## src/rtl/branch_pkg.sv

```systemverilog
// Shared branch-prediction types: 2-bit saturating counter encoding and the
// global-history bank encodings used by both the history register and the tables.
package branch_pkg;

    typedef enum logic [1:0] {
        SU = 2'b00,
        WU = 2'b01,
        WT = 2'b10,
        ST = 2'b11
    } sat_cnt_t;

    localparam sat_cnt_t SAT_CNT_RESET = WU;

    // Last two resolved outcomes, oldest first (U = untaken, T = taken).
    typedef enum logic [1:0] {
        LOCAL_SRC_UU = 2'b00,
        LOCAL_SRC_UT = 2'b01,
        LOCAL_SRC_TU = 2'b10,
        LOCAL_SRC_TT = 2'b11
    } local_src_t;

    function automatic logic sat_cnt_predict(input sat_cnt_t cnt);
        return cnt[1];
    endfunction

endpackage

```

## src/rtl/sat_counter2.sv

```systemverilog
// Next-state function of one 2-bit saturating counter; purely combinational.
module sat_counter2
    import branch_pkg::*;
(
    input  sat_cnt_t cnt_i,
    input  logic     taken_i,
    output sat_cnt_t cnt_o
);

    always_comb begin
        cnt_o = cnt_i;
        if (taken_i) begin
            unique case (cnt_i)
                SU:      cnt_o = WU;
                WU:      cnt_o = WT;
                WT:      cnt_o = ST;
                default: cnt_o = ST;
            endcase
        end else begin
            unique case (cnt_i)
                ST:      cnt_o = WT;
                WT:      cnt_o = WU;
                WU:      cnt_o = SU;
                default: cnt_o = SU;
            endcase
        end
    end

endmodule

```

## src/rtl/local_predictor_table.sv

```systemverilog
// Four banks of 2-bit saturating counters selected by global history; combinational
// lookup for the fetch PC and single-entry training from the execute stage.
module local_predictor_table
    import branch_pkg::*;
#(
    parameter int INDEX_BITS = 5,
    parameter int PC_WIDTH   = 32
) (
    input  logic                clk_i,
    input  logic                reset_i,
    input  logic [1:0]          local_src_i,
    input  logic [PC_WIDTH-1:0] pc_f_i,
    input  logic [PC_WIDTH-1:0] pc_e_i,
    input  logic                stall_e_i,
    input  logic [1:0]          branch_op_e_i,
    input  logic                pc_src_res_e_i,
    input  logic                pc_src_pred_e_i,
    output logic                pc_src_pred_f_o,
    output logic                mispredict_e_o
);

    localparam int NUM_BANKS = 4;
    localparam int ENTRIES   = 1 << INDEX_BITS;

    sat_cnt_t table_q [NUM_BANKS][ENTRIES];
    sat_cnt_t table_d [NUM_BANKS][ENTRIES];
    logic     mispredict_q;
    logic     mispredict_d;

    logic [INDEX_BITS-1:0] rd_idx;
    logic [INDEX_BITS-1:0] wr_idx;
    logic [1:0]            bank;
    logic                  upd;
    sat_cnt_t              rd_cnt;
    sat_cnt_t              wr_cnt;
    sat_cnt_t              wr_cnt_next;

    // Bits outside the index window and branch_op[1] are deliberately ignored.
    logic unused_bits;
    assign unused_bits = ^{pc_f_i[PC_WIDTH-1:INDEX_BITS+2], pc_f_i[1:0],
                           pc_e_i[PC_WIDTH-1:INDEX_BITS+2], pc_e_i[1:0],
                           branch_op_e_i[1]};

    assign bank   = local_src_i;
    assign rd_idx = pc_f_i[INDEX_BITS+1:2];
    assign wr_idx = pc_e_i[INDEX_BITS+1:2];
    assign upd    = branch_op_e_i[0] & ~stall_e_i;

    // Lookup reads the registered table, so a same-cycle write is not visible yet.
    assign rd_cnt          = table_q[bank][rd_idx];
    assign pc_src_pred_f_o = sat_cnt_predict(rd_cnt);

    assign wr_cnt = table_q[bank][wr_idx];

    sat_counter2 u_sat_counter2 (
        .cnt_i   (wr_cnt),
        .taken_i (pc_src_res_e_i),
        .cnt_o   (wr_cnt_next)
    );

    always_comb begin
        table_d = table_q;
        if (upd) begin
            table_d[bank][wr_idx] = wr_cnt_next;
        end
        mispredict_d = upd & (pc_src_pred_e_i != pc_src_res_e_i);
    end

    always_ff @(posedge clk_i) begin
        if (reset_i) begin
            for (int b = 0; b < NUM_BANKS; b++) begin
                for (int i = 0; i < ENTRIES; i++) begin
                    table_q[b][i] <= SAT_CNT_RESET;
                end
            end
            mispredict_q <= 1'b0;
        end else begin
            table_q      <= table_d;
            mispredict_q <= mispredict_d;
        end
    end

    assign mispredict_e_o = mispredict_q;

endmodule
```

## config.mk

```make
export PLATFORM = ihp-sg13g2
export DESIGN_NAME = local_predictor_table
export DESIGN_NICKNAME = d
export VERILOG_FILES = /design/src/rtl/branch_pkg.sv /design/src/rtl/sat_counter2.sv /design/src/rtl/local_predictor_table.sv
export SDC_FILE = /design/constraint.sdc
export NUM_CORES = 1
export LEC_CHECK = 0
export BUFFER_PORTS_ARGS = -buffer_cell sg13g2_buf_2
export CAP_MARGIN = 0
export CORE_MARGIN = 20
export CORE_UTILIZATION = 51
export DETAILED_ROUTE_END_ITERATION = 7
export PLACE_DENSITY = 0.7
export REMOVE_ABC_BUFFERS = 1
export SYNTH_ARGS = -nofsm -noshare
export SYNTH_HDL_FRONTEND = slang
export SYNTH_SLANG_ARGS = --single-unit
```

## constraint.sdc

```tcl
create_clock -name clk_i -period 1.9 [get_ports clk_i]
set_input_delay 0.19 -clock clk_i [delete_from_list [all_inputs] [get_ports clk_i]]
set_output_delay 0.19 -clock clk_i [all_outputs]
set_load 0.01 [all_outputs]
```

==> run_results.csv, run 1 <==
group,metric,value,unit
critical_path,cp_cell_sequence,"buf_2, buf_8, buf_8, mux4_1, a22oi_1, nand3_1, or4_1, o21ai_1, buf_2, buf_4, buf_8, a22oi_1",
critical_path,cp_slowest_cell,"mux4_1",
clock_network,clkTransAtPathRegs,30,ps
layout,final_nets,2385,
sta,max_freq,0.537,GHz
floorplan,fp.dieW,281,microns
floorplan,fp.dieArea,79200,sq um
placed_design,gp_congestion,0.505,
critical_path,cp_max_fo,8,
detailed_routing,drtPass1Iterations,4,
yosys,syn_area,29700,sq um
detailed_routing,drt-metal2-wl,32900,microns
floorplan,io_pins,75,
grt,grt_pass1_vias,14700,
grt,grt_use_total,10.7,%
grt,antenna_found_initial,0,
pwr,powerDensity,385,nW/um^2
critical_path,critical_path_class,"input pin to register",
outcome,status,"finished, final reports clean",
detailed_routing,drc_errors,0,
clock_network,clock_tree.buffer_depth,3,
yosys,ys_seq_area_share,42.4,%
yosys,synth-seq-cells,257,
yosys,avgSynthCellArea,16.4,sq um
grt,grt_pass1_wl,101000,microns
floorplan,start_util,51.8,%
clock_network,cts_tree,"built",
layout,diodes,0,
detailed_routing,vias,15100,
grt,grt-ovfl-total,0,
detailed_routing,vias_per_cell,6.51,
layout,area_growth,19.0,%
clock_network,cts_sinks,257,
critical_path,cp_top_family,"buffers and inverters",
sta,maxSlewViolCount,0,
detailed_routing,finalWirelength,65500,microns
critical_path,cp_data_required_time,2080,ps
job,maxCapViolCount,0,
yosys,synth_warnings,1,
sta,finalCriticalPeriod,1860,ps
detailed_routing,first_iter_violations,1034,
sta,slew_headroom,85.8,%
grt,grt_max_degree,9,
critical_path,worstPathArrival,2040,ps
placed_design,hpwl,51400,microns
placed_design,port_buffers,19,
sta,skew,6.86,ps
yosys,synth_cell_types,37,
pwr,leakage,1.61,uW
sta,period_share,98.0,%
worst_hold_path,hold_class,"input pin to register",
detailed_routing,avgRoutedWirePerCell,28.2,microns
clock_network,htreeDepth,3,
detailed_routing,wl_metal3,27600,microns
floorplan,fp-row-count,63,
clock_network,cts_root_buf,"buf_8",
placed_design,placed_cells,2265,
sta,setup_viol,0,
floorplan,core_region_area,57400,sq um
critical_path,slowest_delay,310,ps
detailed_routing,wl_metal4,4980,microns
yosys,netlist_instances,1813,
critical_path,cp-start-kind,"input pin",
critical_path,cp.buffers_inverters,6,
floorplan,nWellTaps,0,
pwr,ir_drop,9.83,mV
clock_network,hold_buffers,0,
detailed_routing,ant_nets,0,
clock_network,cts_buffers,42,
floorplan,die_h,281,microns
layout,layout-drive-gt1-share,11.8,%
critical_path,endpoint_kind,"register",
sta,rsz0062_at_grt,"true",
sta,drv_fanout,0,
clock_network,clkLatencyLatePin,310,ps
sta,hold_violations,0,
layout,finish.utilization,61.6,%
sta,tightest_slew,356,ps
layout,fin_cells,2319,
critical_path,cp_common_cell,"buf_8",
## final cells by class
class | count | area, sq um
inverters | 127 | 691
flip-flops and latches | 257 | 12600
clock inverters | 1 | 5.44
fillers | 2888 | 22000
tie cells | 257 | 1870
repair buffers | 409 | 4880
multi-input cells | 1218 | 13300
clock buffers | 50 | 2070
## Yosys cell counts
library cell	number	area, sq um
a21o_1	1	12.7
a21oi_1	324	2940
a21oi_2	20	290
a221oi_1	41	595
a22oi_1	156	1690
and2_1	19	172
and3_1	1	12.7
and3_2	1	12.7
and4_1	6	87.1
buf_1	75	544
buf_16	27	1220
buf_2	66	599
buf_4	21	305
buf_8	21	495
dfrbpq_1	257	12600
inv_1	127	691
mux2_1	7	127
mux4_1	72	2740
nand2_1	165	1200
nand2_2	1	10.9
nand2b_1	6	54.4
nand2b_2	1	14.5
nand3_1	45	408
nand3b_1	3	38.1
nand4_1	9	98.0
nor2_1	223	1620
nor2_2	3	32.7
nor2b_1	5	45.4
nor3_1	8	72.6
nor3_2	5	81.6
nor4_1	1	10.9
o21ai_1	91	826
or2_1	1	9.07
or3_1	1	12.7
or4_1	1	14.5
tiehi	1	7.26
xnor2_1	1	14.5
## worst reg2reg max path, stage by stage (launching register included)
cell and delay, ps:
dfrbpq_1 170, mux4_1 250, nand3_1 90, and4_1 170, nand4_1 110, or4_1 270, o21ai_1 160, buf_2 170
buf_4 160, buf_8 100, a22oi_1 70
## per-stage QoR
stage | hold slack (ps) | setup TNS [ps] | power, uW | worst slack, ps | instance area (sq um)
2_1_floorplan | 246 | -1611680 | 7500 | -7390 | 28400
3_3_place_gp | 293 | -49100 | 8440 | -257 | 33200
3_5_place_dp | 299 | -48910 | 8450 | -313 | 33200
4_1_cts | 48.3 | 0 | 13600 | 22.4 | 35300
5_1_grt | 58.2 | -15.5 | 14000 | -11.6 | 35400
6_report | 75.0 | 0 | 13600 | 38.3 | 35400
## final timing paths
check                        from        endpoint  slack, ps  cells past startpoint
setup / recovery   local_src_i[0]    table_q[172]         40                     12
hold / removal    pc_src_pred_e_i  mispredict_e_o         80                      3
setup reg to reg       table_q[7]    table_q[172]         70                     10
hold reg to reg        table_q[1]      table_q[1]        310                      2
## sequential cells by signal (all words and copies together) (netlist names)
register	cells
mispredict_e_o	1
table_q	256
## repair_timing
item | 4_1_cts | 5_1_grt
gates resized for setup | 0 | 7
setup endpoints to repair | 0 | 46
setup buffers | 0 | 3
## cells in the final DEF (no fill, tap or decap), types with 3 or more instances in the layout
cell,count
a21oi_1,324
dfrbpq_1,257
tiehi,257
nor2_1,223
buf_1,218
nand2_1,165
a22oi_1,156
inv_1,128
o21ai_1,91
buf_8,89
buf_2,76
mux4_1,72
buf_16,48
nand3_1,45
a221oi_1,41
buf_4,28
a21oi_2,20
and2_1,19
nand4_1,9
nor3_1,8
mux2_1,7
nand2b_1,6
nor3_2,5
nor2b_1,5
and4_1,5
nand3b_1,3
nor2_2,3
## kinds of logic after synthesis
| group | count (synthesis) | synth area share [%] |
|---|---|---|
| AOI/OAI and AO/OA | 633 | 21.4 |
| buffers and inverters | 337 | 13.0 |
| DFF | 257 | 42.4 |
| other | 1 | 0.0244 |
| muxes | 79 | 9.66 |
| xor gates and xnor gates | 1 | 0.0489 |
| and+or+nand+nor | 505 | 13.5 |
## routing by layer
layer	global-route usage, %	vias to the layer above	share of wire [%]
Metal5	0	-	0.050
Metal1	-	7459	-
Metal3	16.1	669	42
Metal2	26.8	6961	50
Metal4	1.01	4	7.6
## power breakdown
| group | switching, uW | internal (uW) |
|---|---|---|
| clock | 1720 | 3470 |
| combinational | 796 | 686 |
| sequential | 4.14 | 6950 |
| total | 2520 | 11100 |
Power figures use the tool's default switching activity.
==> inputs of run 2 (changes only) <==
--- a/config.mk
+++ b/config.mk
@@ -6,7 +6,7 @@
 export NUM_CORES = 1
 export LEC_CHECK = 0
 export BUFFER_PORTS_ARGS = -buffer_cell sg13g2_buf_2
-export CAP_MARGIN = 0
+export CAP_MARGIN = 20
 export CORE_MARGIN = 20
 export CORE_UTILIZATION = 51
 export DETAILED_ROUTE_END_ITERATION = 7
==> constraint.sdc (replaced) <==
create_clock -name clk_i -period 2.1 [get_ports clk_i]
set_input_delay 0.21 -clock clk_i [delete_from_list [all_inputs] [get_ports clk_i]]
set_output_delay 0.21 -clock clk_i [all_outputs]
set_load 0.01 [all_outputs]
==> run 2 against run 1 <==
Sequential cell count is the same. Worst setup slack gained 70 ps. Global-route usage shrank 0.15 points. Die area is the same. Sequential power shrank 9.6%. Hold slack gained 8.3 ps. First-iteration DRC count shrank 8.7%. Clock power shrank 9.2%. Cell area shrank 1.3%. Combinational power shrank 11%. Clock skew grew 4.0 ps. Critical endpoint is now table_q[156].
==> run_results.csv, run 2 (synthesis gave the netlist of run 1 again) <==
group,metric,value,unit
clock_network,cts_tree,"built",
grt,grt_pass1_wl,99900,microns
placed_design,dpl_cell_area,32800,sq um
grt,grt_pass1_vias,14600,
sta,max_freq,0.502,GHz
critical_path,cp_common_cell,"a22oi_1",
grt,grt_max_degree,9,
floorplan,start_util,51.8,%
floorplan,die_h,281,microns
detailed_routing,first_iter_violations,944,
clock_network,hold_buffers,0,
clock_network,clkTransAtPathRegs,30,ps
critical_path,cp.buffers_inverters,8,
pwr,leakage,1.62,uW
clock_network,cts_resized,0,
sta,period_share,94.8,%
clock_network,cts_root_buf,"buf_8",
placed_design,port_buffers,19,
clock_network,postCtsSetupBuffers,0,
layout,mostFrequentLayoutCell,"a21oi_1",
grt,grtUsagemetal2,26.9,%
clock_network,cts_sinks,257,
floorplan,fp-row-count,63,
critical_path,slowest_delay,270,ps
pwr,finalPower,12300,uW
job,maxCapViolCount,0,
layout,regMostFlops,"table_q",
layout,mostFrequentLayoutCells,"a21oi_1, dfrbpq_1, tiehi",
layout,diodes,0,
sta,tightest_slew,385,ps
layout,final_nets,2351,
grt,grt_use_total,10.5,%
detailed_routing,avgRoutedWirePerCell,28.3,microns
critical_path,cp_cell_sequence,"buf_2, buf_8, buf_16, buf_2, mux4_1, a22oi_1, nand2_1, a22oi_1, and4_1, buf_1, buf_8, buf_16, buf_1, a21oi_1, a22oi_1",
detailed_routing,drtPass1Iterations,5,
placed_design,gp_congestion,0.485,
grt,grt-ovfl-total,0,
layout,fill_cells,2951,
grt,antenna_found_initial,0,
placed_design,hpwl,49700,microns
layout,ff_latch_area,12600,sq um
critical_path,cp_data_required_time,2280,ps
outcome,status,"finished, final reports clean",
layout,area_growth,17.4,%
detailed_routing,ant_nets,0,
sta,setup_viol,0,
critical_path,cp-start-kind,"input pin",
sta,rsz0062_at_grt,"false",
layout,final_area,34900,sq um
critical_path,endpoint_kind,"register",
detailed_routing,vias,14700,
critical_path,cp_top_family,"buffers and inverters",
worst_hold_path,hold_class,"input pin to register",
floorplan,fp.dieArea,79200,sq um
layout,multi_input_area,13300,sq um
clock_network,cts_buffers,42,
sta,finalCriticalPeriod,1990,ps
sta,hold_violations,0,
clock_network,clkLatencyLatePin,310,ps
grt,busiest_layer,"Metal2",
critical_path,cp_slowest_cell,"and4_1",
pwr,ir_drop,32.0,mV
critical_path,worstPathArrival,2170,ps
grt,metal3_usage,16.0,%
sta,slew_headroom,84.6,%
layout,layout-drive-gt1-share,11.0,%
sta,maxSlewViolCount,0,
clock_network,htreeDepth,3,
grt,grt_use_metal4,0.428,%
sta,drv_fanout,0,
detailed_routing,vias_per_cell,6.45,
pwr,powerDensity,353,nW/um^2
sta,skew,10.8,ps
critical_path,critical_path_class,"input pin to register",
clock_network,clock_tree.buffer_depth,3,
critical_path,cp_max_fo,8,
layout,largest_register_ffs,256,
detailed_routing,drc_errors,0,
floorplan,core_region_area,57400,sq um
floorplan,fp.dieW,281,microns
floorplan,nWellTaps,0,
detailed_routing,finalWirelength,64700,microns
floorplan,io_pins,75,
==> run 2: changes by cell type in the layout (fill, tap and decap cells not counted), sizes merged <==
cell | before | now
buf | 459 | 425
==> run 2: cell type report <==
class / count / area share (%)
multi-input combinational: 1218 / 38.0
tie: 257 / 5.35
inverter: 127 / 1.98
clock buffer: 50 / 5.94
timing repair buffer: 375 / 12.6
sequential: 257 / 36.1
clock inverter: 1 / 0.0156
==> run 2: layer usage <==
metal	vias up	wire, microns
Metal5	-	0
Metal4	0	3690
Metal3	558	27300
Metal2	6800	33800
Metal1	7387	-
==> run 2: worst paths after layout <==
check	to	cells past startpoint	slack, ps	from
worst min register to register	table_q[205]	2	300	table_q[205]
worst max register to register	table_q[156]	10	190	table_q[58]
worst max-delay path	table_q[156]	15	110	local_src_i[0]
worst min-delay path	mispredict_e_o	3	80	pc_src_pred_e_i
==> run 2: worst reg2reg max path, stage by stage, from the launching register on <==
cell      delay (ps)
dfrbpq_1         180
mux4_1           240
a22oi_1          170
and4_1           250
and4_1           240
buf_1            170
buf_8            120
buf_16            70
buf_1            150
a21oi_1          110
a22oi_1           90
==> run 2: power breakdown <==
part	internal (uW)	switching, uW	total [uW]
combinational	602	711	1310
clock	3140	1570	4710
sequential	6290	3.49	6290
total	10000	2280	12300
==> run 2: metrics by stage <==
stage           TNS, ps  worst slack (ps)  utilization (%)  std cells  hold slack [ps]
4_1_cts               0               133             60.8       2285             60.8
3_5_place_dp      -4000              -185             57.2       2234              296
6_report              0               109             60.8       2285             83.3
5_1_grt               0              7.77             60.8       2285             46.3
3_3_place_gp       -541             -51.1             57.2       2233              293
2_1_floorplan  -1565600             -7210                -       1859              266
==> inputs of run 3 (changes only) <==
--- a/config.mk
+++ b/config.mk
@@ -8,9 +8,9 @@
 export BUFFER_PORTS_ARGS = -buffer_cell sg13g2_buf_2
 export CAP_MARGIN = 20
 export CORE_MARGIN = 20
-export CORE_UTILIZATION = 51
+export CORE_UTILIZATION = 30
 export DETAILED_ROUTE_END_ITERATION = 7
-export PLACE_DENSITY = 0.7
+export PLACE_DENSITY_LB_ADDON = 0.2
 export REMOVE_ABC_BUFFERS = 1
 export SYNTH_ARGS = -nofsm -noshare
 export SYNTH_HDL_FRONTEND = slang
==> run 3 against run 2 <==
Clock power rose by 8.7%. Sequential power hardly changed. Clock skew fell by 1.0 ps. Cell count rose by 0.53%. Global-route usage decreased by 3.3 points. Total power grew 3.6%. Combinational power up 3%. Critical path type unchanged. Largest cell class unchanged. Largest power group unchanged.
==> run_results.csv, run 3 (synthesis gave the netlist of run 1 again) <==
group,metric,value,unit
sta,skew,9.78,ps
detailed_routing,finalWirelength,69700,microns
sta,setup_viol,0,
floorplan,nWellTaps,0,
layout,fin_cells,2297,
worst_hold_path,hold_class,"input pin to register",
sta,rsz0062_at_grt,"false",
layout,regMostFlops,"table_q",
clock_network,hold_buffers,0,
critical_path,endpoint_kind,"register",
clock_network,clkLatencyLatePin,270,ps
sta,drv_fanout,0,
detailed_routing,vias,14300,
clock_network,cts_tree,"built",
critical_path,critical_path_class,"input pin to register",
placed_design,port_buffers,19,
clock_network,cts_buffers,42,
sta,slew_headroom,86.3,%
pwr,leakage,4.07,uW
sta,period_share,95.3,%
grt,antenna_found_initial,0,
critical_path,worstPathArrival,2150,ps
detailed_routing,vias_per_cell,6.23,
detailed_routing,first_iter_violations,731,
sta,finalCriticalPeriod,2000,ps
floorplan,fp-row-count,82,
detailed_routing,avgRoutedWirePerCell,30.3,microns
job,maxCapViolCount,0,
layout,area_growth,18.6,%
sta,maxSlewViolCount,0,
detailed_routing,ant_nets,0,
grt,grt_pass1_vias,15000,
clock_network,clkTransAtPathRegs,30,ps
outcome,status,"finished, final reports clean",
floorplan,core_region_area,97500,sq um
critical_path,cp-start-kind,"input pin",
sta,max_freq,0.500,GHz
layout,fill_cells,6266,
floorplan,fp.dieW,355,microns
clock_network,cts_root_buf,"buf_16",
floorplan,io_pins,75,
clock_network,cts_sinks,257,
grt,grt_max_degree,9,
critical_path,cp_data_required_time,2250,ps
floorplan,fp.dieArea,126000,sq um
placed_design,gp_congestion,0.486,
layout,largest_register_ffs,256,
layout,layout-drive-gt1-share,11.5,%
grt,grt-ovfl-total,0,
clock_network,clock_tree.buffer_depth,3,
sta,tightest_slew,344,ps
floorplan,die_h,355,microns
placed_design,placed_cells,2244,
sta,fin_tns_setup,0,ps
clock_network,htreeDepth,3,
pwr,powerDensity,362,nW/um^2
detailed_routing,drtPass1Iterations,5,
placed_design,hpwl,54700,microns
grt,grt_use_total,7.18,%
layout,mostFrequentLayoutCells,"a21oi_1, dfrbpq_1, tiehi",
sta,setup_slack,99.4,ps
pwr,ir_drop,14.1,mV
detailed_routing,drc_errors,0,
floorplan,start_util,30.5,%
sta,hold_violations,0,
layout,mostFrequentLayoutCell,"a21oi_1",
layout,diodes,0,
grt,grt_pass1_wl,107000,microns
placed_design,dp_slack,-280,ps
layout,final_nets,2363,
critical_path,cp_max_fo,8,
run 3: cell count changes in the layout (fill, tap and decap cells not counted):
| cell | before | now |
|---|---|---|
| buf_8 | 71 | 56 |
| buf_1 | 205 | 204 |
| buf_16 | 51 | 61 |
| buf_4 | 21 | 39 |
run 3: where the power goes:
part           switching, uW  internal [uW]
Combinational            727            620
Sequential              3.48           6290
Clock                   1650           3460
Total                   2380          10400
run 3: final cells by class:
type                    count  area (sq um)  area share, %
repair buffers            387          4570           13.0
clock buffers              50          2270           6.44
inverters                 127           691           1.96
multi-input cells        1218         13300           37.6
flip-flops and latches    257         12600           35.7
tie cells                 257          1870           5.29
clock inverters             1          5.44         0.0154
run 3: timing repair:
action,CTS,global route
setup buffers,0,2
setup endpoints to repair,0,8
resized for setup,0,2
run 3: path summary, 6_finish.rpt:
| path | slack, ps | from | end | depth (start not counted) |
|---|---|---|---|---|
| worst max-delay path | 100 | local_src_i[0] | table_q[5] | 13 |
| worst min-delay path | 120 | pc_src_pred_e_i | mispredict_e_o | 3 |
| worst max register to register | 170 | table_q[7] | table_q[5] | 11 |
| worst min register to register | 300 | table_q[193] | table_q[193] | 2 |
run 3: stage by stage:
stage / hold slack, ps / total power, uW / utilization (%) / cell area (sq um)
after floorplan: 266 / 6790 / - / 28400
after global placement: 293 / 7680 / 33.8 / 32900
after detailed placement: 295 / 7680 / 33.8 / 32900
after CTS: 75.5 / 12800 / 36.1 / 35200
after global routing: 83.6 / 13100 / 36.2 / 35200
final: 122 / 12800 / 36.2 / 35200
run 3: worst max-delay path, stage by stage:
cell     delay (ps)
buf_2           110
buf_1           190
mux4_1          350
nand4_1          70
and4_1          160
nand4_1          90
or4_1           280
buf_1            90
buf_2           120
buf_4           120
buf_1           150
a21oi_1         130
a21oi_2          70
run 3: metal layers:
layer   track usage [%]  routed length [microns]  part of all wire, %
Metal3             12.4                    33200                   48
Metal4           0.0833                     1380                  2.0
Metal5                0                       36                0.052
Metal2             16.6                    35100                   50
